This design was run with modified .lib files in place of the original ASAP7 PDK's. Gate delays, capacitances and power were changed (see the excerpt below), so these are not the results of the original ASAP7. The PDK's .lef, .gds and wire RC files are unchanged.

$ cat src/rtl/hazard_controller_if.sv
// rtl/hazard_controller_if.sv - write-enable/flush pairs for the PC and the four pipeline latches.
interface hazard_ctrl_if;
  logic pc_wen;
  logic ifid_wen;
  logic ifid_flush;
  logic idex_wen;
  logic idex_flush;
  logic exmem_wen;
  logic exmem_flush;
  logic memwb_wen;
  logic memwb_flush;

  modport master (
    output pc_wen,
    output ifid_wen,
    output ifid_flush,
    output idex_wen,
    output idex_flush,
    output exmem_wen,
    output exmem_flush,
    output memwb_wen,
    output memwb_flush
  );

  modport slave (
    input pc_wen,
    input ifid_wen,
    input ifid_flush,
    input idex_wen,
    input idex_flush,
    input exmem_wen,
    input exmem_flush,
    input memwb_wen,
    input memwb_flush
  );
endinterface

$ cat src/rtl/hazard_controller.sv
// rtl/hazard_controller.sv - stall/flush control for the 5-stage pipeline, sticky halt and perf counters.
module hazard_controller #(
  parameter int CNT_W = 16
) (
  input  logic             CLK,
  input  logic             RST,
  input  logic             ihit,
  input  logic             dhit,
  input  logic             mem_dREN,
  input  logic             mem_dWEN,
  input  logic             mem_halt,
  input  logic             idex_dREN,
  input  logic [4:0]       idex_wsel,
  input  logic [4:0]       ifid_rs,
  input  logic [4:0]       ifid_rt,
  input  logic             ifid_uses_rt,
  input  logic             ex_taken,
  hazard_ctrl_if.master    ctl,
  output logic             halt_o,
  output logic [CNT_W-1:0] stall_cycles,
  output logic [CNT_W-1:0] dmiss_events
);

  typedef enum logic [1:0] {
    RUN    = 2'd0,
    DWAIT  = 2'd1,
    HALTED = 2'd2
  } state_t;

  state_t state_q, state_d;

  logic [CNT_W-1:0] stall_q, stall_d;
  logic [CNT_W-1:0] dmiss_q, dmiss_d;

  logic dmem_stall;
  logic load_use;

  assign dmem_stall = (mem_dREN | mem_dWEN) & ~dhit;
  assign load_use   = idex_dREN & (idex_wsel != 5'd0) &
                      ((idex_wsel == ifid_rs) | (ifid_uses_rt & (idex_wsel == ifid_rt)));

  always_comb begin
    state_d         = state_q;
    ctl.pc_wen      = 1'b0;
    ctl.ifid_wen    = 1'b0;
    ctl.ifid_flush  = 1'b0;
    ctl.idex_wen    = 1'b0;
    ctl.idex_flush  = 1'b0;
    ctl.exmem_wen   = 1'b0;
    ctl.exmem_flush = 1'b0;
    ctl.memwb_wen   = 1'b0;
    ctl.memwb_flush = 1'b0;

    if (RST) begin
      state_d = RUN;
    end else begin
      unique case (state_q)
        RUN, DWAIT: begin
          if (dmem_stall) begin
            // Freeze everything upstream of MEM; WB gets a bubble.
            ctl.memwb_wen   = 1'b1;
            ctl.memwb_flush = 1'b1;
            state_d         = DWAIT;
          end else if (mem_halt) begin
            state_d = HALTED;
          end else begin
            state_d         = RUN;
            ctl.pc_wen      = 1'b1;
            ctl.ifid_wen    = 1'b1;
            ctl.idex_wen    = 1'b1;
            ctl.exmem_wen   = 1'b1;
            ctl.memwb_wen   = 1'b1;
            if (ex_taken) begin
              // Wrong-path fetch and decode are squashed, so a miss or load-use there is moot.
              ctl.ifid_flush = 1'b1;
              ctl.idex_flush = 1'b1;
            end else if (load_use) begin
              ctl.pc_wen     = 1'b0;
              ctl.ifid_wen   = 1'b0;
              ctl.idex_flush = 1'b1;
            end else if (!ihit) begin
              ctl.pc_wen     = 1'b0;
              ctl.ifid_flush = 1'b1;
            end
          end
        end
        HALTED: begin
          state_d = HALTED;
        end
        default: begin
          state_d = RUN;
        end
      endcase
    end
  end

  always_comb begin
    stall_d = stall_q;
    dmiss_d = dmiss_q;
    if (!ctl.pc_wen && (state_q != HALTED) && (stall_q != {CNT_W{1'b1}})) begin
      stall_d = stall_q + 1'b1;
    end
    if ((state_q == RUN) && (state_d == DWAIT) && (dmiss_q != {CNT_W{1'b1}})) begin
      dmiss_d = dmiss_q + 1'b1;
    end
  end

  always_ff @(posedge CLK) begin
    if (RST) begin
      state_q <= RUN;
      stall_q <= '0;
      dmiss_q <= '0;
    end else begin
      state_q <= state_d;
      stall_q <= stall_d;
      dmiss_q <= dmiss_d;
    end
  end

  assign halt_o       = ~RST & (state_q == HALTED);
  assign stall_cycles = stall_q;
  assign dmiss_events = dmiss_q;

endmodule

$ cat src/flat_wrapper.sv
// flat-port wrapper written by rule: the top's interface ports become plain ports
module hazard_controller_flat 
#(
  parameter int CNT_W = 16
)
  (CLK, RST, ihit, dhit, mem_dREN, mem_dWEN, mem_halt, idex_dREN, idex_wsel, ifid_rs, ifid_rt, ifid_uses_rt, ex_taken, halt_o, stall_cycles, dmiss_events, ctl_pc_wen, ctl_ifid_wen, ctl_ifid_flush, ctl_idex_wen, ctl_idex_flush, ctl_exmem_wen, ctl_exmem_flush, ctl_memwb_wen, ctl_memwb_flush);
  hazard_ctrl_if ctl_i ();
  input  logic CLK;
  input  logic RST;
  input  logic ihit;
  input  logic dhit;
  input  logic mem_dREN;
  input  logic mem_dWEN;
  input  logic mem_halt;
  input  logic idex_dREN;
  input  logic [4:0] idex_wsel;
  input  logic [4:0] ifid_rs;
  input  logic [4:0] ifid_rt;
  input  logic ifid_uses_rt;
  input  logic ex_taken;
  output logic halt_o;
  output logic [CNT_W-1:0] stall_cycles;
  output logic [CNT_W-1:0] dmiss_events;
  output wire logic [$bits(ctl_i.pc_wen)-1:0] ctl_pc_wen;
  output wire logic [$bits(ctl_i.ifid_wen)-1:0] ctl_ifid_wen;
  output wire logic [$bits(ctl_i.ifid_flush)-1:0] ctl_ifid_flush;
  output wire logic [$bits(ctl_i.idex_wen)-1:0] ctl_idex_wen;
  output wire logic [$bits(ctl_i.idex_flush)-1:0] ctl_idex_flush;
  output wire logic [$bits(ctl_i.exmem_wen)-1:0] ctl_exmem_wen;
  output wire logic [$bits(ctl_i.exmem_flush)-1:0] ctl_exmem_flush;
  output wire logic [$bits(ctl_i.memwb_wen)-1:0] ctl_memwb_wen;
  output wire logic [$bits(ctl_i.memwb_flush)-1:0] ctl_memwb_flush;
  assign ctl_pc_wen = ctl_i.pc_wen;
  assign ctl_ifid_wen = ctl_i.ifid_wen;
  assign ctl_ifid_flush = ctl_i.ifid_flush;
  assign ctl_idex_wen = ctl_i.idex_wen;
  assign ctl_idex_flush = ctl_i.idex_flush;
  assign ctl_exmem_wen = ctl_i.exmem_wen;
  assign ctl_exmem_flush = ctl_i.exmem_flush;
  assign ctl_memwb_wen = ctl_i.memwb_wen;
  assign ctl_memwb_flush = ctl_i.memwb_flush;
  hazard_controller #(.CNT_W(CNT_W)) u_core (.CLK(CLK), .RST(RST), .ihit(ihit), .dhit(dhit), .mem_dREN(mem_dREN), .mem_dWEN(mem_dWEN), .mem_halt(mem_halt), .idex_dREN(idex_dREN), .idex_wsel(idex_wsel), .ifid_rs(ifid_rs), .ifid_rt(ifid_rt), .ifid_uses_rt(ifid_uses_rt), .ex_taken(ex_taken), .ctl(ctl_i), .halt_o(halt_o), .stall_cycles(stall_cycles), .dmiss_events(dmiss_events));
endmodule
$ cat config.mk
export PLATFORM = asap7
export DESIGN_NAME = hazard_controller_flat
export DESIGN_NICKNAME = d
export VERILOG_FILES = /design/src/rtl/hazard_controller_if.sv /design/src/rtl/hazard_controller.sv /design/src/flat_wrapper.sv
export SDC_FILE = /design/constraint.sdc
export NUM_CORES = 1
export LEC_CHECK = 0
export BUFFER_PORTS_ARGS = -buffer_cell BUFx3_ASAP7_75t_R
export CORE_UTILIZATION = 45
export CORNER = WC
export CTS_CLUSTER_DIAMETER = 50
export DETAILED_ROUTE_END_ITERATION = 12
export GPL_ROUTABILITY_DRIVEN = 1
export PLACE_DENSITY = 0.71
export SYNTH_ARGS = -nofsm -noshare
export SYNTH_HDL_FRONTEND = slang
export SYNTH_SLANG_ARGS = --single-unit
export WC_NLDM_LIB_FILES = /design/modified/asap7sc7p5t_AO_RVT_SS_nldm_211120.lib /design/modified/asap7sc7p5t_INVBUF_RVT_SS_nldm_220122.lib /design/modified/asap7sc7p5t_OA_RVT_SS_nldm_211120.lib /design/modified/asap7sc7p5t_SIMPLE_RVT_SS_nldm_211120.lib /design/modified/asap7sc7p5t_SEQ_RVT_SS_nldm_220123.lib
$ cat constraint.sdc
# times in ps, capacitances in fF
create_clock -name CLK -period 580 [get_ports CLK]
set_clock_uncertainty 5 [all_clocks]
set_input_delay 116 -clock CLK [delete_from_list [all_inputs] [get_ports CLK]]
set_output_delay 116 -clock CLK [all_outputs]
set_load 1 [all_outputs]
$ cat asap7_excerpts/config.mk
# Excerpt of asap7/config.mk
# The design's config.mk overrides what is set with ?=.
export DONT_USE_CELLS          = *x1p*_ASAP7* *xp*_ASAP7*
export DONT_USE_CELLS          += SDF* ICG*
export IO_PLACER_H             ?= M4
export IO_PLACER_V             ?= M5
export MIN_ROUTING_LAYER       ?= M2
export MIN_CLK_ROUTING_LAYER   ?= M4
export MAX_ROUTING_LAYER       ?= M7
$ cat asap7_excerpts/tech.lef
# Excerpt of asap7/lef/asap7_tech_1x_201209.lef
LAYER M2
  TYPE ROUTING ;
  DIRECTION HORIZONTAL ;
  WIDTH 0.018 ;
  PITCH 0.045 0.036 ;
END M2
LAYER M3
  TYPE ROUTING ;
  DIRECTION VERTICAL ;
  PITCH 0.036 ;
  WIDTH 0.018 ;
END M3
LAYER M4
  TYPE ROUTING ;
  DIRECTION HORIZONTAL ;
  PITCH 0.048 ;
  WIDTH 0.024 ;
END M4
LAYER M5
  TYPE ROUTING ;
  DIRECTION VERTICAL ;
  PITCH 0.048 ;
  WIDTH 0.024 ;
END M5
LAYER M6
  TYPE ROUTING ;
  DIRECTION HORIZONTAL ;
  PITCH 0.064 ;
  WIDTH 0.032 ;
END M6
LAYER M7
  TYPE ROUTING ;
  DIRECTION VERTICAL ;
  PITCH 0.064 ;
  WIDTH 0.032 ;
  TYPE ROUTING ;
  DIRECTION VERTICAL ;
END M7
# Excerpt of asap7/lef/asap7sc7p5t_28_R_1x_220121a.lef
SITE asap7sc7p5t
  CLASS CORE ;
  SIZE 0.054 BY 0.270 ;
END asap7sc7p5t
$ cat asap7_excerpts/setRC.tcl
# Excerpt of asap7/setRC.tcl
# Resistance in kohm and capacitance in fF, per um of wire. Final timing uses extracted values instead.
set_layer_rc -layer M2 -resistance 4.62311E-02 -capacitance 1.84542E-01
set_layer_rc -layer M3 -resistance 3.63251E-02 -capacitance 1.53955E-01
set_layer_rc -layer M4 -resistance 2.03083E-02 -capacitance 1.89434E-01
set_layer_rc -layer M5 -resistance 1.93005E-02 -capacitance 1.71593E-01
set_layer_rc -layer M6 -resistance 1.18619E-02 -capacitance 1.76146E-01
set_layer_rc -layer M7 -resistance 1.25311E-02 -capacitance 1.47030E-01
set_wire_rc -signal -resistance 3.23151E-02 -capacitance 1.73323E-01
set_wire_rc -clock -resistance 5.13971E-02 -capacitance 1.44549E-01
$ cat asap7_excerpts/modified/cells.lib
/* modified .lib (not the original values) */
/* An excerpt, not the whole library; the values are the modified ones that the flow read. Cells:
   for some kinds of gate, the type with the most total area after synthesis of the first run. It
   also covers part of the worst setup path after layout of the first run. Delay tables are given
   for some arcs of that path, cut to the rows and columns near its slews and loads. Of an arc's
   conditions, only those that set its delay on the path are kept. Further tables are examples, with
   their first few index points only. All files have the units and conditions of the first.
   Everything else is left out. */
/* /design/modified/asap7sc7p5t_AO_RVT_SS_nldm_211120.lib (modified) */
library (asap7sc7p5t_AO_RVT_SS_nldm_211120) {
  delay_model : table_lookup;
  capacitive_load_unit (1,ff);
  leakage_power_unit : "1pW";
  time_unit : "1ps";
  voltage_unit : "1V";
  nom_voltage : 0.63;
  lu_table_template (delay_template_7x7_x1) {
    variable_1 : input_net_transition;
    variable_2 : total_output_net_capacitance;
  }
  cell (AO21x1_ASAP7_75t_R) {
    area : 0.08748;
    leakage_power () {
      value : 3685.77;
    }
    pin (Y) {
      direction : output;
      function : "(A1 * A2) + (B)";
      max_capacitance : 46.08;
      timing () {
        related_pin : "A1";
        timing_sense : positive_unate;
        timing_type : combinational;
        cell_rise (delay_template_7x7_x1) {
          index_1 ("5, 10, 20");
          index_2 ("0.72, 1.44");
          values ( \
            "15.6995, 19.0402", \
            "16.5028, 19.8456", \
            "18.0567, 21.3776" \
          );
        }
      }
    }
    pin (A1) {
      direction : input;
      capacitance : 0.4682;
      rise_capacitance : 0.4682;
      fall_capacitance : 0.461425;
    }
    pin (A2) {
      direction : input;
      capacitance : 0.480709;
      rise_capacitance : 0.480493;
      fall_capacitance : 0.480709;
    }
    pin (B) {
      direction : input;
      capacitance : 0.481518;
      rise_capacitance : 0.47806;
      fall_capacitance : 0.481518;
    }
  }
}
/* /design/modified/asap7sc7p5t_INVBUF_RVT_SS_nldm_220122.lib (modified) */
library (asap7sc7p5t_INVBUF_RVT_SS_nldm_211120) {
  lu_table_template (delay_template_7x7_x1) {
    variable_1 : input_net_transition;
    variable_2 : total_output_net_capacitance;
  }
  power_lut_template (power_template_7x7_x1) {
    variable_1 : input_transition_time;
    variable_2 : total_output_net_capacitance;
  }
  cell (BUFx2_ASAP7_75t_R) {
    area : 0.0729;
    leakage_power () {
      value : 4016.97;
    }
    pin (Y) {
      direction : output;
      function : "A";
      max_capacitance : 92.16;
      internal_power () {
        related_pin : "A";
        rise_power (power_template_7x7_x1) {
          index_1 ("5, 10, 20");
          index_2 ("1.44, 2.88");
          values ( \
            "0.10407, 0.10881", \
            "0.102631, 0.107212", \
            "0.0994658, 0.103348" \
          );
        }
      }
    }
    pin (A) {
      direction : input;
      capacitance : 0.46598;
      rise_capacitance : 0.46598;
      fall_capacitance : 0.465865;
    }
  }
  cell (BUFx3_ASAP7_75t_R) {
    area : 0.08748;
    pin (Y) {
      direction : output;
      function : "A";
      max_capacitance : 92.16;
      timing () {
        related_pin : "A";
        timing_sense : positive_unate;
        timing_type : combinational;
        cell_fall (delay_template_7x7_x1) {
          index_1 ("5, 10");
          index_2 ("1.44, 2.88");
          values ( \
            "25.8121, 29.3156", \
            "27.4893, 31.0112" \
          );
        }
      }
    }
    pin (A) {
      direction : input;
      capacitance : 0.54069;
      rise_capacitance : 0.540644;
      fall_capacitance : 0.54069;
    }
  }
  cell (INVx1_ASAP7_75t_R) {
    area : 0.04374;
    leakage_power () {
      value : 982.95;
    }
    pin (Y) {
      direction : output;
      function : "!A";
      max_capacitance : 46.08;
      timing () {
        related_pin : "A";
        timing_sense : negative_unate;
        timing_type : combinational;
        cell_rise (delay_template_7x7_x1) {
          index_1 ("5, 10");
          index_2 ("0.72, 1.44, 2.88");
          values ( \
            "10.8303, 15.9394, 26.0278", \
            "12.759, 17.9034, 28.0033" \
          );
        }
      }
    }
    pin (A) {
      direction : input;
      capacitance : 0.515102;
      rise_capacitance : 0.515102;
      fall_capacitance : 0.51452;
    }
  }
}
/* /design/modified/asap7sc7p5t_OA_RVT_SS_nldm_211120.lib (modified) */
library (asap7sc7p5t_OA_RVT_SS_nldm_211120) {
  lu_table_template (delay_template_7x7_x1) {
    variable_1 : input_net_transition;
    variable_2 : total_output_net_capacitance;
  }
  cell (OA211x2_ASAP7_75t_R) {
    area : 0.11664;
    leakage_power () {
      value : 6419.9;
    }
    pin (Y) {
      direction : output;
      function : "(A1 * B * C) + (A2 * B * C)";
      max_capacitance : 92.16;
    }
    pin (A1) {
      direction : input;
      capacitance : 0.348439;
      rise_capacitance : 0.346542;
      fall_capacitance : 0.348439;
    }
    pin (A2) {
      direction : input;
      capacitance : 0.37068;
      rise_capacitance : 0.37068;
      fall_capacitance : 0.370334;
    }
    pin (B) {
      direction : input;
      capacitance : 0.281005;
      rise_capacitance : 0.281005;
      fall_capacitance : 0.27715;
    }
    pin (C) {
      direction : input;
      capacitance : 0.28887;
      rise_capacitance : 0.28887;
      fall_capacitance : 0.283567;
    }
  }
  cell (OA21x2_ASAP7_75t_R) {
    area : 0.10206;
    pin (Y) {
      direction : output;
      function : "(A1 * B) + (A2 * B)";
      max_capacitance : 92.16;
      timing () {
        related_pin : "B";
        timing_sense : positive_unate;
        timing_type : combinational;
        when : "(A1 * !A2)";
        cell_fall (delay_template_7x7_x1) {
          index_1 ("10, 20");
          index_2 ("1.44, 2.88");
          values ( \
            "16.5187, 19.3003", \
            "18.8358, 21.6203" \
          );
        }
      }
    }
    pin (A1) {
      direction : input;
      capacitance : 0.395014;
      rise_capacitance : 0.391415;
      fall_capacitance : 0.395014;
    }
    pin (A2) {
      direction : input;
      capacitance : 0.418051;
      rise_capacitance : 0.418051;
      fall_capacitance : 0.417452;
    }
    pin (B) {
      direction : input;
      capacitance : 0.409338;
      rise_capacitance : 0.409338;
      fall_capacitance : 0.404671;
    }
  }
}
/* /design/modified/asap7sc7p5t_SIMPLE_RVT_SS_nldm_211120.lib (modified) */
library (asap7sc7p5t_SIMPLE_RVT_SS_nldm_211120) {
  lu_table_template (delay_template_7x7_x1) {
    variable_1 : input_net_transition;
    variable_2 : total_output_net_capacitance;
  }
  power_lut_template (power_template_7x7_x1) {
    variable_1 : input_transition_time;
    variable_2 : total_output_net_capacitance;
  }
  cell (AND2x2_ASAP7_75t_R) {
    area : 0.08748;
    pin (Y) {
      direction : output;
      function : "(A * B)";
      max_capacitance : 92.16;
      timing () {
        related_pin : "B";
        timing_sense : positive_unate;
        timing_type : combinational;
        cell_fall (delay_template_7x7_x1) {
          index_1 ("10, 20");
          index_2 ("1.44, 2.88, 5.76");
          values ( \
            "25.9147, 29.9595, 36.8052", \
            "28.9894, 33.0321, 39.8934" \
          );
        }
      }
    }
    pin (A) {
      direction : input;
      capacitance : 0.340097;
      rise_capacitance : 0.340097;
      fall_capacitance : 0.332237;
    }
    pin (B) {
      direction : input;
      capacitance : 0.372695;
      rise_capacitance : 0.372315;
      fall_capacitance : 0.372695;
    }
  }
  cell (AND3x1_ASAP7_75t_R) {
    area : 0.08748;
    leakage_power () {
      value : 2397.4;
    }
    pin (Y) {
      direction : output;
      function : "(A * B * C)";
      max_capacitance : 46.08;
      internal_power () {
        related_pin : "C";
        rise_power (power_template_7x7_x1) {
          index_1 ("5, 10, 20");
          index_2 ("0.72, 1.44, 2.88");
          values ( \
            "0.0823864, 0.0854479, 0.0885959", \
            "0.0804203, 0.0834138, 0.0865585", \
            "0.0776815, 0.0804854, 0.0835627" \
          );
        }
      }
    }
    pin (A) {
      direction : input;
      capacitance : 0.416988;
      rise_capacitance : 0.415755;
      fall_capacitance : 0.416988;
    }
    pin (B) {
      direction : input;
      capacitance : 0.388461;
      rise_capacitance : 0.388461;
      fall_capacitance : 0.381508;
    }
    pin (C) {
      direction : input;
      capacitance : 0.387861;
      rise_capacitance : 0.387861;
      fall_capacitance : 0.379564;
    }
  }
  cell (NAND2x1_ASAP7_75t_R) {
    area : 0.08748;
    leakage_power () {
      value : 1937.81;
    }
    pin (Y) {
      direction : output;
      function : "(!A) + (!B)";
      max_capacitance : 46.08;
      timing () {
        related_pin : "A";
        timing_sense : negative_unate;
        timing_type : combinational;
        cell_rise (delay_template_7x7_x1) {
          index_1 ("5, 10, 20");
          index_2 ("0.72, 1.44");
          values ( \
            "17.3606, 22.8654", \
            "19.2676, 24.8196", \
            "23.3705, 28.8889" \
          );
        }
      }
    }
    pin (A) {
      direction : input;
      capacitance : 0.656678;
      rise_capacitance : 0.656678;
      fall_capacitance : 0.633618;
    }
    pin (B) {
      direction : input;
      capacitance : 0.656355;
      rise_capacitance : 0.65629;
      fall_capacitance : 0.656355;
    }
  }
  cell (NOR2x1_ASAP7_75t_R) {
    area : 0.08748;
    leakage_power () {
      value : 2191.1;
    }
    pin (Y) {
      direction : output;
      function : "(!A * !B)";
      max_capacitance : 46.08;
      timing () {
        related_pin : "A";
        timing_sense : negative_unate;
        timing_type : combinational;
        cell_rise (delay_template_7x7_x1) {
          index_1 ("5, 10");
          index_2 ("0.72, 1.44, 2.88");
          values ( \
            "10.598, 14.132, 21.1231", \
            "11.8384, 15.3987, 22.4184" \
          );
        }
      }
    }
    pin (A) {
      direction : input;
      capacitance : 0.799174;
      rise_capacitance : 0.776128;
      fall_capacitance : 0.799174;
    }
    pin (B) {
      direction : input;
      capacitance : 0.812306;
      rise_capacitance : 0.812306;
      fall_capacitance : 0.810841;
    }
  }
  cell (OR3x1_ASAP7_75t_R) {
    area : 0.08748;
    leakage_power () {
      value : 3052.42;
    }
    pin (Y) {
      direction : output;
      function : "(A) + (B) + (C)";
      max_capacitance : 46.08;
      timing () {
        related_pin : "B";
        timing_sense : positive_unate;
        timing_type : combinational;
        cell_fall (delay_template_7x7_x1) {
          index_1 ("10, 20");
          index_2 ("0.72, 1.44");
          values ( \
            "26.5457, 29.9095", \
            "27.8278, 31.195" \
          );
        }
      }
    }
    pin (A) {
      direction : input;
      capacitance : 0.483278;
      rise_capacitance : 0.483278;
      fall_capacitance : 0.482626;
    }
    pin (B) {
      direction : input;
      capacitance : 0.449595;
      rise_capacitance : 0.443792;
      fall_capacitance : 0.449595;
    }
    pin (C) {
      direction : input;
      capacitance : 0.450053;
      rise_capacitance : 0.442191;
      fall_capacitance : 0.450053;
    }
  }
  cell (TIELOx1_ASAP7_75t_R) {
    area : 0.04374;
    leakage_power () {
      value : 3.8969;
    }
    pin (L) {
      direction : output;
      function : "0";
    }
  }
  cell (XOR2x2_ASAP7_75t_R) {
    area : 0.16038;
    leakage_power () {
      value : 5661.43;
    }
    pin (Y) {
      direction : output;
      function : "(A * !B) + (!A * B)";
      max_capacitance : 92.16;
      timing () {
        related_pin : "A";
        timing_sense : positive_unate;
        timing_type : combinational;
        when : "!B";
        cell_fall (delay_template_7x7_x1) {
          index_1 ("10, 20");
          index_2 ("1.44, 2.88");
          values ( \
            "48.1088, 54.6271", \
            "51.4281, 57.945" \
          );
        }
      }
    }
    pin (A) {
      direction : input;
      capacitance : 0.821837;
      rise_capacitance : 0.760002;
      fall_capacitance : 0.821837;
    }
    pin (B) {
      direction : input;
      capacitance : 0.874121;
      rise_capacitance : 0.874121;
      fall_capacitance : 0.866357;
    }
  }
}
/* /design/modified/asap7sc7p5t_SEQ_RVT_SS_nldm_220123.lib (modified) */
library (asap7sc7p5t_SEQ_RVT_SS_nldm_220123) {
  lu_table_template (delay_template_7x7) {
    variable_1 : input_net_transition;
    variable_2 : total_output_net_capacitance;
  }
  power_lut_template (passive_power_template_7x1) {
    variable_1 : input_transition_time;
  }
  cell (DFFHQNx1_ASAP7_75t_R) {
    area : 0.2916;
    leakage_power () {
      value : 6548.34;
    }
    pin (QN) {
      direction : output;
      function : "IQN";
      max_capacitance : 46.08;
      timing () {
        related_pin : "CLK";
        timing_sense : non_unate;
        timing_type : rising_edge;
        cell_rise (delay_template_7x7) {
          index_1 ("5, 10, 20");
          index_2 ("0.72, 1.44");
          values ( \
            "72.3382, 80.3614", \
            "74.2355, 82.2533", \
            "78.0997, 86.1124" \
          );
        }
      }
    }
    pin (CLK) {
      direction : input;
      capacitance : 0.321579;
      rise_capacitance : 0.321528;
      fall_capacitance : 0.321579;
      internal_power () {
        when : "(!D * !QN)";
        fall_power (passive_power_template_7x1) {
          index_1 ("5, 10");
          values ( \
            "0.302372, 0.300963" \
          );
        }
      }
    }
    pin (D) {
      direction : input;
      capacitance : 0.377803;
      rise_capacitance : 0.377803;
      fall_capacitance : 0.373433;
    }
    ff (IQN,IQNN) {
      clocked_on : "CLK";
      next_state : "!D";
    }
  }
}
# results with the modified .lib
# == Word level (Yosys, flattened, before mapping) ==
# Index checks and enable logic that the tools add are counted.
# totals
ff_bits,34
wordCells,70
output_inout_bits,42
# classes
reduce_logical,8
n_bitwise,9
muxes,40
add_sub_neg,2
eq_ne,8
# op_table
op,n
1-bit two-way mux,36
16-bit by 1-bit adder with 16-bit output (second input constant),2
16-bit inequality test (second input constant),2
5-bit == test,2
2-bit two-way mux,3
1-bit AND,5
5-bit nonzero test,1
2-bit by 1-bit == test with 1-bit output (second input constant),2
1-bit logical AND,4
2-bit one-hot mux with 2 select lines,1
2-bit == test (second input constant),1
2-bit zero test,1
2-bit inequality test (second input constant),1
1-bit NOT,2
1-bit OR,2
2-bit OR reduction,1
1-bit zero test,1

# == Longest topological paths before layout ==
# Gate-level depths: netlist of the first run.
# logic_depth
depth_word,13
mapped_depth,8
depth_no_buf,6

# == Worst setup path after synthesis of the first run ==
# OpenSTA, ideal clock, no wires.
# synth_path
kind,input to output
startpoint,in ifid_rs[3]
endpoint,out ctl_ifid_flush
n_path_buf,1
cell_stages,7
arrival_ps,315.9
setup_slack_ps,143.1
path_cell_list,XOR2x2 -> OR5x1 -> OA21x2 -> OR3x1 -> AND2x2 -> OA21x2 -> BUFx2
# synth_between
elab_chain_cells,9
# synth_rtl
item,line_no,source
"start, declared",flat_wrapper.sv:17,input logic [4:0] ifid_rs;
5-bit == test,hazard_controller.sv:40,((idex_wsel == ifid_rs) | (ifid_uses_rt & (idex_wsel == ifid_rt)));
1-bit OR,hazard_controller.sv:40,
1-bit AND,hazard_controller.sv:39,assign load_use = idex_dREN & (idex_wsel != 5'd0) &
1-bit two-way mux,hazard_controller.sv:77,end else if (load_use) begin
1-bit two-way mux,hazard_controller.sv:73,if (ex_taken) begin
1-bit two-way mux,hazard_controller.sv:64,end else if (mem_halt) begin
1-bit two-way mux,hazard_controller.sv:59,if (dmem_stall) begin
1-bit two-way mux,hazard_controller.sv:57,unique case (state_q)
1-bit two-way mux,hazard_controller.sv:54,if (RST) begin
"end, declared",flat_wrapper.sv:26,output wire logic [$bits(ctl_i.ifid_flush)-1:0] ctl_ifid_flush;
# No other way between the ends.

# == Worst setup path in the final report of the first run ==
# layout_path
startpoint,in idex_wsel[1]
endpoint,out ctl_ifid_flush
# layout_between
elab_chain_cells,10
# layout_rtl
item,line_no,source
"start, declared",flat_wrapper.sv:16,input logic [4:0] idex_wsel;
5-bit == test,hazard_controller.sv:40,
1-bit AND,hazard_controller.sv:40,
1-bit OR,hazard_controller.sv:40,
1-bit AND (*),hazard_controller.sv:39,
1-bit two-way mux (*),hazard_controller.sv:77,
1-bit two-way mux (*),hazard_controller.sv:73,
1-bit two-way mux (*),hazard_controller.sv:64,
1-bit two-way mux (*),hazard_controller.sv:59,
1-bit two-way mux (*),hazard_controller.sv:57,
1-bit two-way mux (*),hazard_controller.sv:54,
# Every way passes the cells marked *; elsewhere a longest branch is shown, timed or not.

# == Cells and area after synthesis of the first run, for the excerpt's cell types ==
# synth_cells_by_type
lib_cell,n,area_um2
DFFHQNx1,34,9.914
AND3x1,23,2.012
BUFx2,25,1.822
INVx1,38,1.662
XOR2x2,9,1.443
OR3x1,14,1.225
NAND2x1,13,1.137
AND2x2,12,1.050
AO21x1,12,1.050
BUFx3,11,0.962
NOR2x1,10,0.875
OA211x2,6,0.700
OA21x2,6,0.612
TIELOx1,1,0.044
types not in the excerpt (17),56,7.028
all cells,270,31.537

# == Slew, load and delay along the final worst setup path of the first run ==
# With extracted wires. A load is pins plus wire; the timer also models wire resistance, so a delay can differ from the table's value at that load.
# layout_launch
kind,input to output
input_arrival_ps,116.0
# layout_arcs
lib_cell,pins,edge_in_out,wire_delay_in_ps,input_slew_ps,fanout,output_load_fF,arc_delay_ps,out_arrival_ps
BUFx3,A->Y,fall->fall,0.0,0.1,3,2.48,26.6,142.7
XOR2x2,A->Y,fall->fall,0.2,16.7,1,0.54,46.2,189.1
OR5x1,D->Y,fall->fall,0.0,16.5,1,0.52,42.7,231.9
OA21x2,B->Y,fall->fall,0.0,14.2,4,2.72,19.9,251.8
OR3x1,B->Y,fall->fall,0.3,15.2,2,0.97,28.4,280.4
AND2x2,B->Y,fall->fall,0.1,12.9,2,1.07,25.8,306.2
OA21x2,B->Y,fall->fall,0.0,11.6,1,0.64,15.3,321.6
BUFx3,A->Y,fall->fall,0.0,8.5,1,1.19,26.3,347.9
# layout_capture
arrival_ps,348.0
required_time_ps,459.0
setup_slack_ps,111.0

# results with the modified .lib
==> results of run 1 <==
## area by class of cell
class / count / area share
multi-input cells: 157 / 0.453
flip-flops and latches: 34 / 0.270
repair buffers: 66 / 0.157
well taps: 60 / 0.0476
inverters: 39 / 0.0468
clock buffers: 8 / 0.0242
tie cells: 1 / 0.00119
## kinds of logic after synthesis
kind of cell              synth area share
and+or+nand+nor                      0.308
buffers and inverters                0.157
AOI/OAI and AO/OA                    0.138
DFF                                  0.314
xor gates and xnor gates            0.0818
other                              0.00139
## sequential cells by signal, indices dropped and copies added, names as in the netlist
| name | count |
|---|---|
| u_core.dmiss_events | 16 |
| u_core.stall_cycles | 16 |
| u_core.state_q | 2 |
## cells in the final DEF (no fill, tap or decap)
master / Yosys / final
OR5x1: 8 / 8
AND4x1: 1 / 1
OA211x2: 6 / 6
AO31x2: 3 / 3
OR3x1: 14 / 14
AND4x2: 2 / 2
AND2x4: 2 / 2
OR2x2: 8 / 8
DFFHQNx1: 34 / 34
XNOR2x1: 1 / 1
INVx2: 1 / 1
OA21x2: 6 / 6
XNOR2x2: 6 / 6
NAND2x2: 1 / 1
TIELOx1: 1 / 1
NAND2x1: 13 / 13
BUFx3: 11 / 66
AO21x1: 12 / 12
NOR2x1: 10 / 10
AND3x1: 23 / 23
XOR2x2: 9 / 9
AOI21x1: 3 / 3
OAI21x1: 6 / 6
BUFx2: 25 / 5
BUFx8: 0 / 3
AND2x2: 12 / 12
INVx1: 38 / 38
NOR3x1: 1 / 1
AND5x1: 2 / 2
AO32x1: 2 / 2
OR4x1: 6 / 6
## synth_stat cells
| cell type | instances | area [µm²] |
|---|---|---|
| AND3x1 | 23 | 2.01 |
| XNOR2x2 | 6 | 0.962 |
| OR3x1 | 14 | 1.22 |
| NAND2x1 | 13 | 1.14 |
| OR2x2 | 8 | 0.700 |
| XOR2x2 | 9 | 1.44 |
| BUFx3 | 11 | 0.962 |
| AO32x1 | 2 | 0.233 |
| NOR2x1 | 10 | 0.875 |
| AND4x1 | 1 | 0.102 |
| AND2x4 | 2 | 0.292 |
| AO31x2 | 3 | 0.700 |
| AOI21x1 | 3 | 0.350 |
| OR5x1 | 8 | 0.933 |
| INVx2 | 1 | 0.0583 |
| AO21x1 | 12 | 1.05 |
| OR4x1 | 6 | 0.612 |
| XNOR2x1 | 1 | 0.175 |
| DFFHQNx1 | 34 | 9.91 |
| NAND2x2 | 1 | 0.146 |
| INVx1 | 38 | 1.66 |
| OA211x2 | 6 | 0.700 |
| NOR3x1 | 1 | 0.160 |
| OA21x2 | 6 | 0.612 |
| BUFx2 | 25 | 1.82 |
| TIELOx1 | 1 | 0.0437 |
| OAI21x1 | 6 | 0.700 |
| AND2x2 | 12 | 1.05 |
| AND5x1 | 2 | 0.233 |
| AND4x2 | 2 | 0.233 |
| BUFx6f | 3 | 0.437 |
## final timing paths
path | start | endpoint | slack, ps | cells after the start
max | idex_wsel[1] | ctl_ifid_flush | 111 | 8
min | RST | u_core.dmiss_events[15] | 41 | 2
max reg2reg | u_core.stall_cycles[8] | u_core.stall_cycles[6] | 196 | 6
min reg2reg | u_core.stall_cycles[11] | u_core.stall_cycles[11] | 72 | 1
## power breakdown
| part | switching, W | leakage [nW] | total [W] | internal [W] |
|---|---|---|---|---|
| clock | 0.0000144 | 31.1 | 0.0000299 | 0.0000155 |
| combinational | 0.00000792 | 880 | 0.0000182 | 0.00000940 |
| sequential | 0.000000661 | 180 | 0.0000382 | 0.0000373 |
| total | 0.0000230 | 1090 | 0.0000863 | 0.0000622 |
## worst max-delay path: cells and delay by family
family / cells / cell delay (ps)
xor gates and xnor gates: 1 / 46
buffers and inverters: 2 / 53
AOI/OAI and AO/OA: 2 / 35
and+or+nand+nor: 3 / 97
## metal layers
layer,GRT usage,vias up,wire [µm]
M7,0,-,0
M6,0,0,0
M5,0.0302,0,28
M4,0.0350,34,57
M3,0.118,111,249
M2,0.132,1137,220
M1,-,933,-
## stage by stage
stage	power (W)	util	hold slack, ps	cell area, µm²
final	0.0000863	0.545	40.6	36.7
after global routing	0.0000896	0.545	33.8	36.7
after CTS	0.0000871	0.545	38.6	36.7
after detailed placement	0.0000581	0.532	72.8	35.8
after global placement	0.0000579	0.532	71.1	35.8
after floorplan	0.0000540	-	68.0	31.5
==> summary.md, run 1 <==
| Metric | Value |
|---|---|
| Setup TNS | `0 ps` |
| Number of global-route vias before repair | `2,140` |
| Area Growth Syn to Fin | `16.5%` |
| Initial DRC count | `55` |
| Class of the worst hold path | `in2reg` |
| Vias per std cell | `6.07` |
| Final Worst Setup Slack | `111 ps` |
| Tot GR Track Use | `0.0641` |
| Mapped cell area | `31.5 µm²` |
| Site Rows | `30` |
| Core area | `67.4 µm²` |
| Fill cell count | `382` |
| Number of routed nets with antenna violations | `0` |
| Max cap viols | `0` |
| Syn Area/Cell | `0.117 µm²` |
| TritonCTS clock tree | `built` |
| Worst Path Arrival | `348 ps` |
| Final-report setup violation count | `0` |
| Share of cells above drive strength 1 | `0.426` |
| P per Cell Area | `2350 nW/µm²` |
| Slowest cell on the critical path | `XOR2x2` |
| Status | `finished, final reports clean` |
| Final std cells w/o fill | `365` |
| Synth Register Bits | `34` |
| Pre-CTS setup slack | `111 ps` |
| CP required | `459 ps` |
| Synthesized instance count | `270` |
| Area of the multi-input gates | `16.6 µm²` |
| Global route overflow | `0` |
| Relative slew slack | `0.504` |
| Synth unique cells | `31` |
| Initial Utilization | `0.468` |
| Dpl cells | `357` |
| Max Clock Freq | `2.13 GHz` |
| Die Span Y | `10.4 µm` |
| Startpoint Class | `input pin` |
| Port bufs | `65` |
| Leakage power total | `1090 nW` |
| Routability Congestion | `0.520` |
| CTS Root Cell | `BUFx2` |
| Maximum fanout along the worst path | `4` |
| # nets final | `329` |
| Register area | `9.91 µm²` |
| Antenna Cells | `0` |
| Mapped Nets | `295` |
| Final period util | `0.809` |
| Chip Width | `10.4 µm` |
| Worst path cell trace | `BUFx3 -> XOR2x2 -> OR5x1 -> OA21x2 -> OR3x1 -> AND2x2 -> OA21x2 -> BUFx3` |
| Register area share after synthesis | `0.314` |
| Setup Buffers After CTS | `0` |
| Worst slew pin tran | `159 ps` |
| Peak supply drop | `0.717 mV` |
| Post-CTS resize count | `0` |
| CTS H-tree lvls | `2` |
| Num CTS Buffers | `5` |
| Clock Sinks | `34` |
| Worst setup EP type | `output port` |
| DRC Markers | `0` |
| Slew Limit Fails | `0` |
| IO Pins | `67` |
| Yosys warnings | `1` |
| Max Root-Sink Buffers | `2` |
| Hold buffers post-CTS | `0` |
| Fin crit period | `469 ps` |
| First-pass GRT wire length | `908 µm` |
| Routed WL | `555 µm` |
| Final Hold Violating Endpoints | `0` |
| Via count | `2,215` |
| Clock Latency Late Sink | `75 ps` |
| RSZ-0062 raised after global routing | `no` |
| Half-perimeter wire length after placement | `443 µm` |
| CTS clk-pin slew, worst paths | `43 ps` |
| WS Path Type | `in2out` |
| Routed len/inst | `1.52 µm` |
| Largest net degree at the start of global routing | `33` |
| First-pass DRT Iterations | `3` |
| Crit path largest cell delay | `46 ps` |
| Full die area | `108 µm²` |
Note: power is estimated with default switching activity, not from simulation.
==> run 2, diff against run 1 <==
--- a/config.mk
+++ b/config.mk
@@ -5,13 +5,14 @@
 export SDC_FILE = /design/constraint.sdc
 export NUM_CORES = 1
 export LEC_CHECK = 0
+export ABC_AREA = 1
 export BUFFER_PORTS_ARGS = -buffer_cell BUFx3_ASAP7_75t_R
 export CORE_UTILIZATION = 45
 export CORNER = WC
 export CTS_CLUSTER_DIAMETER = 50
 export DETAILED_ROUTE_END_ITERATION = 12
 export GPL_ROUTABILITY_DRIVEN = 1
-export PLACE_DENSITY = 0.71
+export PLACE_DENSITY = 0.73
 export SYNTH_ARGS = -nofsm -noshare
 export SYNTH_HDL_FRONTEND = slang
 export SYNTH_SLANG_ARGS = --single-unit
==> constraint.sdc (replaced) <==
# times in ps, capacitances in fF
create_clock -name CLK -period 385 [get_ports CLK]
set_clock_uncertainty 5 [all_clocks]
set_input_delay 77 -clock CLK [delete_from_list [all_inputs] [get_ports CLK]]
set_output_delay 77 -clock CLK [all_outputs]
set_load 1 [all_outputs]
# results with the modified .lib
==> summary.md, run 2 <==
| Metric | Value |
|---|---|
| Status | `finished with violations` |
| Violated checks | `negative setup slack` |
| Startpoint Class | `register` |
| Max cap viols | `0 (unchanged)` |
| Num CTS Buffers | `5 (unchanged)` |
| Most common cell after layout, fill and taps aside | `BUFx3` |
| Tot GR Track Use | `0.0712 (+0.00701)` |
| Leading area contributor after synthesis | `DFFHQNx1` |
| Syn Area/Cell | `0.118 µm² (+1.1%)` |
| Maximum fanout along the worst path | `4 (unchanged)` |
| Mapped Nets | `322 (+9.2%)` |
| Number of global-route vias before repair | `2,639 (+23%)` |
| Final Worst Setup Slack | `-11.6 ps (-123 ps)` |
| Final period util | `1.03` |
| Peak supply drop | `1.10 mV (+53%)` |
| Most frequent cells in the layout | `BUFx3, INVx1, NOR2x1` |
| Relative slew slack | `0.749 (+0.245)` |
| Half-perimeter wire length after placement | `524 µm (+18%)` |
| Synth async-reset ratio | `0 (unchanged)` |
| Chip Width | `10.8 µm (+4.4%)` |
| CTS Root Cell | `BUFx2` |
| Most common cell in the netlist | `INVx1` |
| # nets final | `393 (+19%)` |
| Ys flop type | `DFFHQNx1` |
| Worst setup EP type | `output port` |
| Antenna Cells | `0 (unchanged)` |
| Class of the worst hold path | `in2reg` |
| Clock Latency Late Sink | `75 ps (about the same)` |
| WS Path Type | `reg2out` |
| P per Cell Area | `3190 nW/µm² (+36%)` |
| Initial Utilization | `0.461 (-0.00692)` |
| Routability Congestion | `0.528 (+1.5%)` |
| CP required | `303 ps (-156 ps)` |
| Area Growth Syn to Fin | `23.3%` |
| RSZ-0062 raised after global routing | `yes` |
| Largest cells by area after synthesis | `DFFHQNx1, OAI21x1, NOR2x1, INVx1, NOR3x1` |
| Mapped cell area | `35.1 µm² (+11%)` |
| Final Hold Violating Endpoints | `0 (unchanged)` |
| Clock Sinks | `34 (unchanged)` |
| Worst slew pin tran | `80.3 ps (-78.4 ps)` |
| Top cell type's share of synthesized area | `0.283 (-0.0318)` |
| Share of cells above drive strength 1 | `0.380 (-0.0458)` |
| Core Util, Final | `0.569 (+0.0234)` |
| Vias per std cell | `6.16 (+1.5%)` |
| Core area | `76.0 µm² (+13%)` |
| IO Pins | `67 (unchanged)` |
| Final-report setup violation count | `4 (+4)` |
| Leakage power total | `1220 nW (+12%)` |
| Max Clock Freq | `2.52 GHz` |
| R2r setup slk | `26 ps (-170 ps)` |
| Routed len/inst | `1.51 µm (-0.74%)` |
| First-pass GRT wire length | `1090 µm (+20%)` |
| Synthesized instance count | `297 (+10%)` |
| Synth unique cells | `26 (-16%)` |
| Slew Limit Fails | `0 (unchanged)` |
| Yosys warnings | `1 (unchanged)` |
| Synth Register Bits | `34 (unchanged)` |
| Top cells by count, synth | `INVx1, NOR2x1, DFFHQNx1, OAI21x1, OR3x1` |
| Site Rows | `32 (+6.7%)` |
| Worst Path Arrival | `315 ps (-33 ps)` |
| First-pass DRT Iterations | `3 (unchanged)` |
| Initial DRC count | `34 (-38%)` |
| Setup TNS | `-14.2 ps (-14.2 ps)` |
| Global route overflow | `0 (unchanged)` |
| Fin crit period | `397 ps` |
| Die Span Y | `10.8 µm (+4.4%)` |
| Number of routed nets with antenna violations | `0 (unchanged)` |
| Full die area | `117 µm² (+9.0%)` |
| TritonCTS clock tree | `built` |
| CTS H-tree lvls | `2 (unchanged)` |
| Via count | `2,661 (+20%)` |
| Routed WL | `652 µm (+17%)` |
| CTS clk-pin slew, worst paths | `41 ps (-2 ps)` |
| Largest net degree at the start of global routing | `22 (-33%)` |
| DRC Markers | `0 (unchanged)` |
| Register area share after synthesis | `0.283 (-0.0318)` |
| Max Root-Sink Buffers | `2 (unchanged)` |
| Port bufs | `65 (unchanged)` |
## run 2: changes by cell type in the layout (fill, tap and decap cells not counted), moves of 7 or more
cell	change
OAI21x1	+28
NOR3x1	+10
OA21x2	+11
AND3x1	-22
OR5x1	-8
NOR2x1	+30
XOR2x2	-7
AO21x1	-8
AOI21x1	+11
AOI211x1	+7
BUFx3	+16
INVx2	+7
## run 2: final timing paths
path                                              from                endpoint  cells past startpoint
worst max-delay path                 u_core.state_q[1]          ctl_ifid_flush                      7
worst min-delay path                          mem_halt       u_core.state_q[1]                      2
worst max register to register  u_core.stall_cycles[0]  u_core.stall_cycles[9]                      7
worst min register to register  u_core.dmiss_events[2]  u_core.dmiss_events[2]                      1
## run 2: cell type report
class                           count  area [µm²]
Inverter                           46        2.10
Sequential cell                    34        9.91
Fill cell                         449        32.8
Clock buffer                        5       0.365
Tap cell                           64        1.87
Timing Repair Buffer               86        7.76
Clock inverter                      2       0.117
Tie cell                            1      0.0437
Multi-Input combinational cell    194        21.1
## run 2: cells by family after synthesis
family	count (synthesis)	synth area share
buf+inv	68	0.118
compound gates	81	0.274
flops	34	0.283
xor+xnor	2	0.00914
other cells	1	0.00125
simple gates	111	0.315
## run 2: where the power goes
part	leakage (nW)	internal, W	switching [W]
Clock	12.0	0.00000874	0.0000219
Sequential	183	0.0000584	0.00000217
Combinational	1030	0.0000214	0.0000243
## run 2: what timing repair did
item                                    CTS  global route
cloned                                    0             0
hold buffers                              0             0
resized for setup                         5             1
endpoints found under the setup margin    6             8
pin swaps                                 1             1
setup buffers                             4             1
## run 2: routing by layer
metal,vias to the layer above,track usage,routed length [µm],share of wire
M1,1104,-,-,-
M2,1401,0.155,250,0.38
M3,110,0.140,315,0.48
M4,46,0.0283,50,0.077
M5,0,0.0232,35,0.054
M6,0,0,0,0
M7,-,0,0,0
## run 2: per-stage QoR
step	setup WS, ps	total power, W	hold WS [ps]	cells	cell area (µm²)
after global routing	-29.6	0.000145	9.82	432	43.2
final	-11.6	0.000138	16.5	432	43.2
after floorplan	15.6	0.0000953	68.7	297	35.1
after CTS	-15.7	0.000140	13.3	431	43.1
after detailed placement	27.7	0.000109	73.2	420	42.1
after global placement	31.2	0.000109	73.3	420	42.1
## run 2: worst max-delay path, cell delays in order (launching register included)
cell      delay (ps)
DFFHQNx1          95
INVx2             22
NOR2x2            15
AND3x4            36
OAI21x1           15
INVx2             15
OA21x2            20
BUFx6f            21
==> run 3, diff against run 2 <==
--- a/config.mk
+++ b/config.mk
@@ -7,12 +7,15 @@
 export LEC_CHECK = 0
 export ABC_AREA = 1
 export BUFFER_PORTS_ARGS = -buffer_cell BUFx3_ASAP7_75t_R
-export CORE_UTILIZATION = 45
+export CAP_MARGIN = 20
+export CELL_PAD_IN_SITES_DETAIL_PLACEMENT = 2
+export CELL_PAD_IN_SITES_GLOBAL_PLACEMENT = 2
+export CORE_UTILIZATION = 30
 export CORNER = WC
 export CTS_CLUSTER_DIAMETER = 50
 export DETAILED_ROUTE_END_ITERATION = 12
 export GPL_ROUTABILITY_DRIVEN = 1
-export PLACE_DENSITY = 0.73
+export PLACE_DENSITY_LB_ADDON = 0.1
 export SYNTH_ARGS = -nofsm -noshare
 export SYNTH_HDL_FRONTEND = slang
 export SYNTH_SLANG_ARGS = --single-unit
# results with the modified .lib
==> summary.md, run 3 (synthesis gave the netlist of run 2 again) <==
| Metric | Value |
|---|---|
| Status | `finished with violations` |
| Violated checks | `negative setup slack` |
| Most frequent cells in the layout | `BUFx3, INVx1, NOR2x1` |
| Full die area | `164 µm² (+40%)` |
| R2r setup slk | `30 ps (+5 ps)` |
| Most common cell after layout, fill and taps aside | `BUFx3` |
| Chip Width | `12.8 µm (+18%)` |
| IO Pins | `67 (unchanged)` |
| Most frequent CP cell | `INVx2` |
| Worst path cell trace | `INVx2 -> NOR2x2 -> AND3x4 -> OAI21x1 -> INVx2 -> OA21x2 -> BUFx6f` |
| Crit path largest cell delay | `96 ps (about the same)` |
| Hold depth | `2 (unchanged)` |
| Routability Congestion | `0.521 (-1.2%)` |
| Die Span Y | `12.8 µm (+18%)` |
| Clock Sinks | `34 (unchanged)` |
| Kind of cell adding the most delay to the critical path | `flip-flops` |
| Routed len/inst | `1.72 µm (+14%)` |
| Leakage power total | `1260 nW (+3.3%)` |
| Final Hold Violating Endpoints | `0 (unchanged)` |
| Port bufs | `65 (unchanged)` |
| Relative slew slack | `0.729 (-0.0202)` |
| DRC Markers | `0 (unchanged)` |
| Worst setup EP type | `output port` |
| M4 usage in global routing | `0.0318 (+0.00347)` |
| First-pass GRT wire length | `1260 µm (+15%)` |
| Clock Latency Late Sink | `82 ps (+7 ps)` |
| Antenna Cells | `0 (unchanged)` |
| Vias per std cell | `5.81 (-5.7%)` |
| GR Util M2 | `0.132 (-0.0223)` |
| Area Growth Syn to Fin | `26.3%` |
| Hold Startpoint | `mem_halt` |
| Maximum fanout along the worst path | `4 (unchanged)` |
| Share of cells above drive strength 1 | `0.385 (+0.00501)` |
| Final Worst Setup Slack | `-20.3 ps (-8.66 ps)` |
| WS Path Type | `reg2out` |
| CTS clk-pin slew, worst paths | `32 ps (-9 ps)` |
| CP required | `303 ps (about the same)` |
| Initial Utilization | `0.310 (-0.151)` |
| Initial DRC count | `25 (-26%)` |
| RSZ-0062 raised after global routing | `yes` |
| Routed WL | `771 µm (+18%)` |
| Final period util | `1.05 (+0.0225)` |
| Core Util, Final | `0.391 (-0.177)` |
| Global route overflow | `0 (unchanged)` |
| Worst path bufs/invs | `3 (unchanged)` |
| Worst Path Arrival | `323 ps (+9 ps)` |
| RR Startpoint | `u_core.state_q[1]` |
| WHS Endpoint | `u_core.state_q[1]` |
| Max Clock Freq | `2.47 GHz (-2.1%)` |
| Slew Limit Fails | `0 (unchanged)` |
| Num CTS Buffers | `5 (unchanged)` |
| R2R cell count | `9 (+2)` |
| Startpoint Class | `register` |
| Slowest cell on the critical path | `DFFHQNx1` |
| M3 Track Usage GR | `0.109 (-0.0310)` |
| P per Cell Area | `3490 nW/µm² (+9.2%)` |
| Max cap viols | `0 (unchanged)` |
| Class of the worst hold path | `in2reg` |
| Max Root-Sink Buffers | `2 (unchanged)` |
| First-pass DRT Iterations | `3 (unchanged)` |
| Final-report setup violation count | `6 (+2)` |
| RR Endpoint | `u_core.stall_cycles[0]` |
| Via count | `2,608 (-2.0%)` |
| Number of global-route vias before repair | `2,774 (+5.1%)` |
| Core area | `113 µm² (+49%)` |
| Worst slew pin tran | `86.8 ps (+6.45 ps)` |
| Fill cell count | `727 (+62%)` |
| Site Rows | `39 (+22%)` |
| CTS H-tree lvls | `2 (unchanged)` |
| Number of routed nets with antenna violations | `0 (unchanged)` |
| Fin crit period | `405 ps (+8.66 ps)` |
| Hold_ws | `11.1 ps (-5.37 ps)` |
| CTS Root Cell | `BUFx4` |
| Half-perimeter wire length after placement | `629 µm (+20%)` |
| Tot GR Track Use | `0.0594 (-0.0118)` |
| GR peak layer | `M2` |
| Largest net degree at the start of global routing | `22 (unchanged)` |
| Peak supply drop | `1.36 mV (+24%)` |
| TritonCTS clock tree | `built` |
| # nets final | `395 (+0.51%)` |
==> run 3: where the power goes <==
| part | switching, W | internal, W |
|---|---|---|
| sequential | 0.00000197 | 0.0000586 |
| combinational | 0.0000250 | 0.0000217 |
| clock | 0.0000255 | 0.0000205 |
==> run 3: routing by layer <==
metal  share of wire  vias to the layer above  wire [µm]
M7                 0                        -          0
M6                 0                        0          0
M5             0.026                        0         20
M4             0.089                       28         69
M3              0.44                      103        340
M2              0.44                     1368        340
M1                 -                     1109          -
==> run 3: per-stage QoR <==
step                cell area, µm²   power, W  cells  setup slack, ps  TNS (ps)
floorplan                     35.1  0.0000953    297             15.6         0
global placement              42.9   0.000110    437             28.7         0
detailed placement            42.9   0.000111    437             26.3         0
CTS                           44.1   0.000157    447            -24.6     -93.2
global route                  44.3   0.000163    449            -36.4      -181
finish                        44.3   0.000155    449            -20.3     -64.8
==> run 3: worst max-delay path by stage <==
stage,startpoint,to,depth (start not counted),slack (ps)
finish,u_core.state_q[1],ctl_ifid_flush,7,-20
global route,u_core.state_q[1],ctl_ifid_flush,7,-36
CTS,u_core.state_q[1],ctl_ifid_flush,7,-25
detailed placement,idex_wsel[0],u_core.stall_cycles[0],9,26
global placement,idex_wsel[0],u_core.stall_cycles[2],9,29
floorplan,u_core.dmiss_events[0],u_core.dmiss_events[3],9,16
==> run 3: what timing repair did <==
action / 4_1_cts / 5_1_grt
gates resized for setup: 6 / 0
hold buffers: 0 / 0
setup endpoints to repair: 8 / 9
setup buffers: 2 / 2
pin swaps: 1 / 1
==> run 3: final cells by class <==
class	instances	area [µm²]	share of cell area
Multi-Input combinational cell	194	21.1	0.476
Sequential cell	34	9.91	0.224
Timing Repair Buffer	88	8.05	0.182
Tap cell	78	2.27	0.0513
Inverter	46	2.10	0.0474
Clock buffer	6	0.685	0.0155
Clock inverter	2	0.146	0.00329
Tie cell	1	0.0437	0.000987
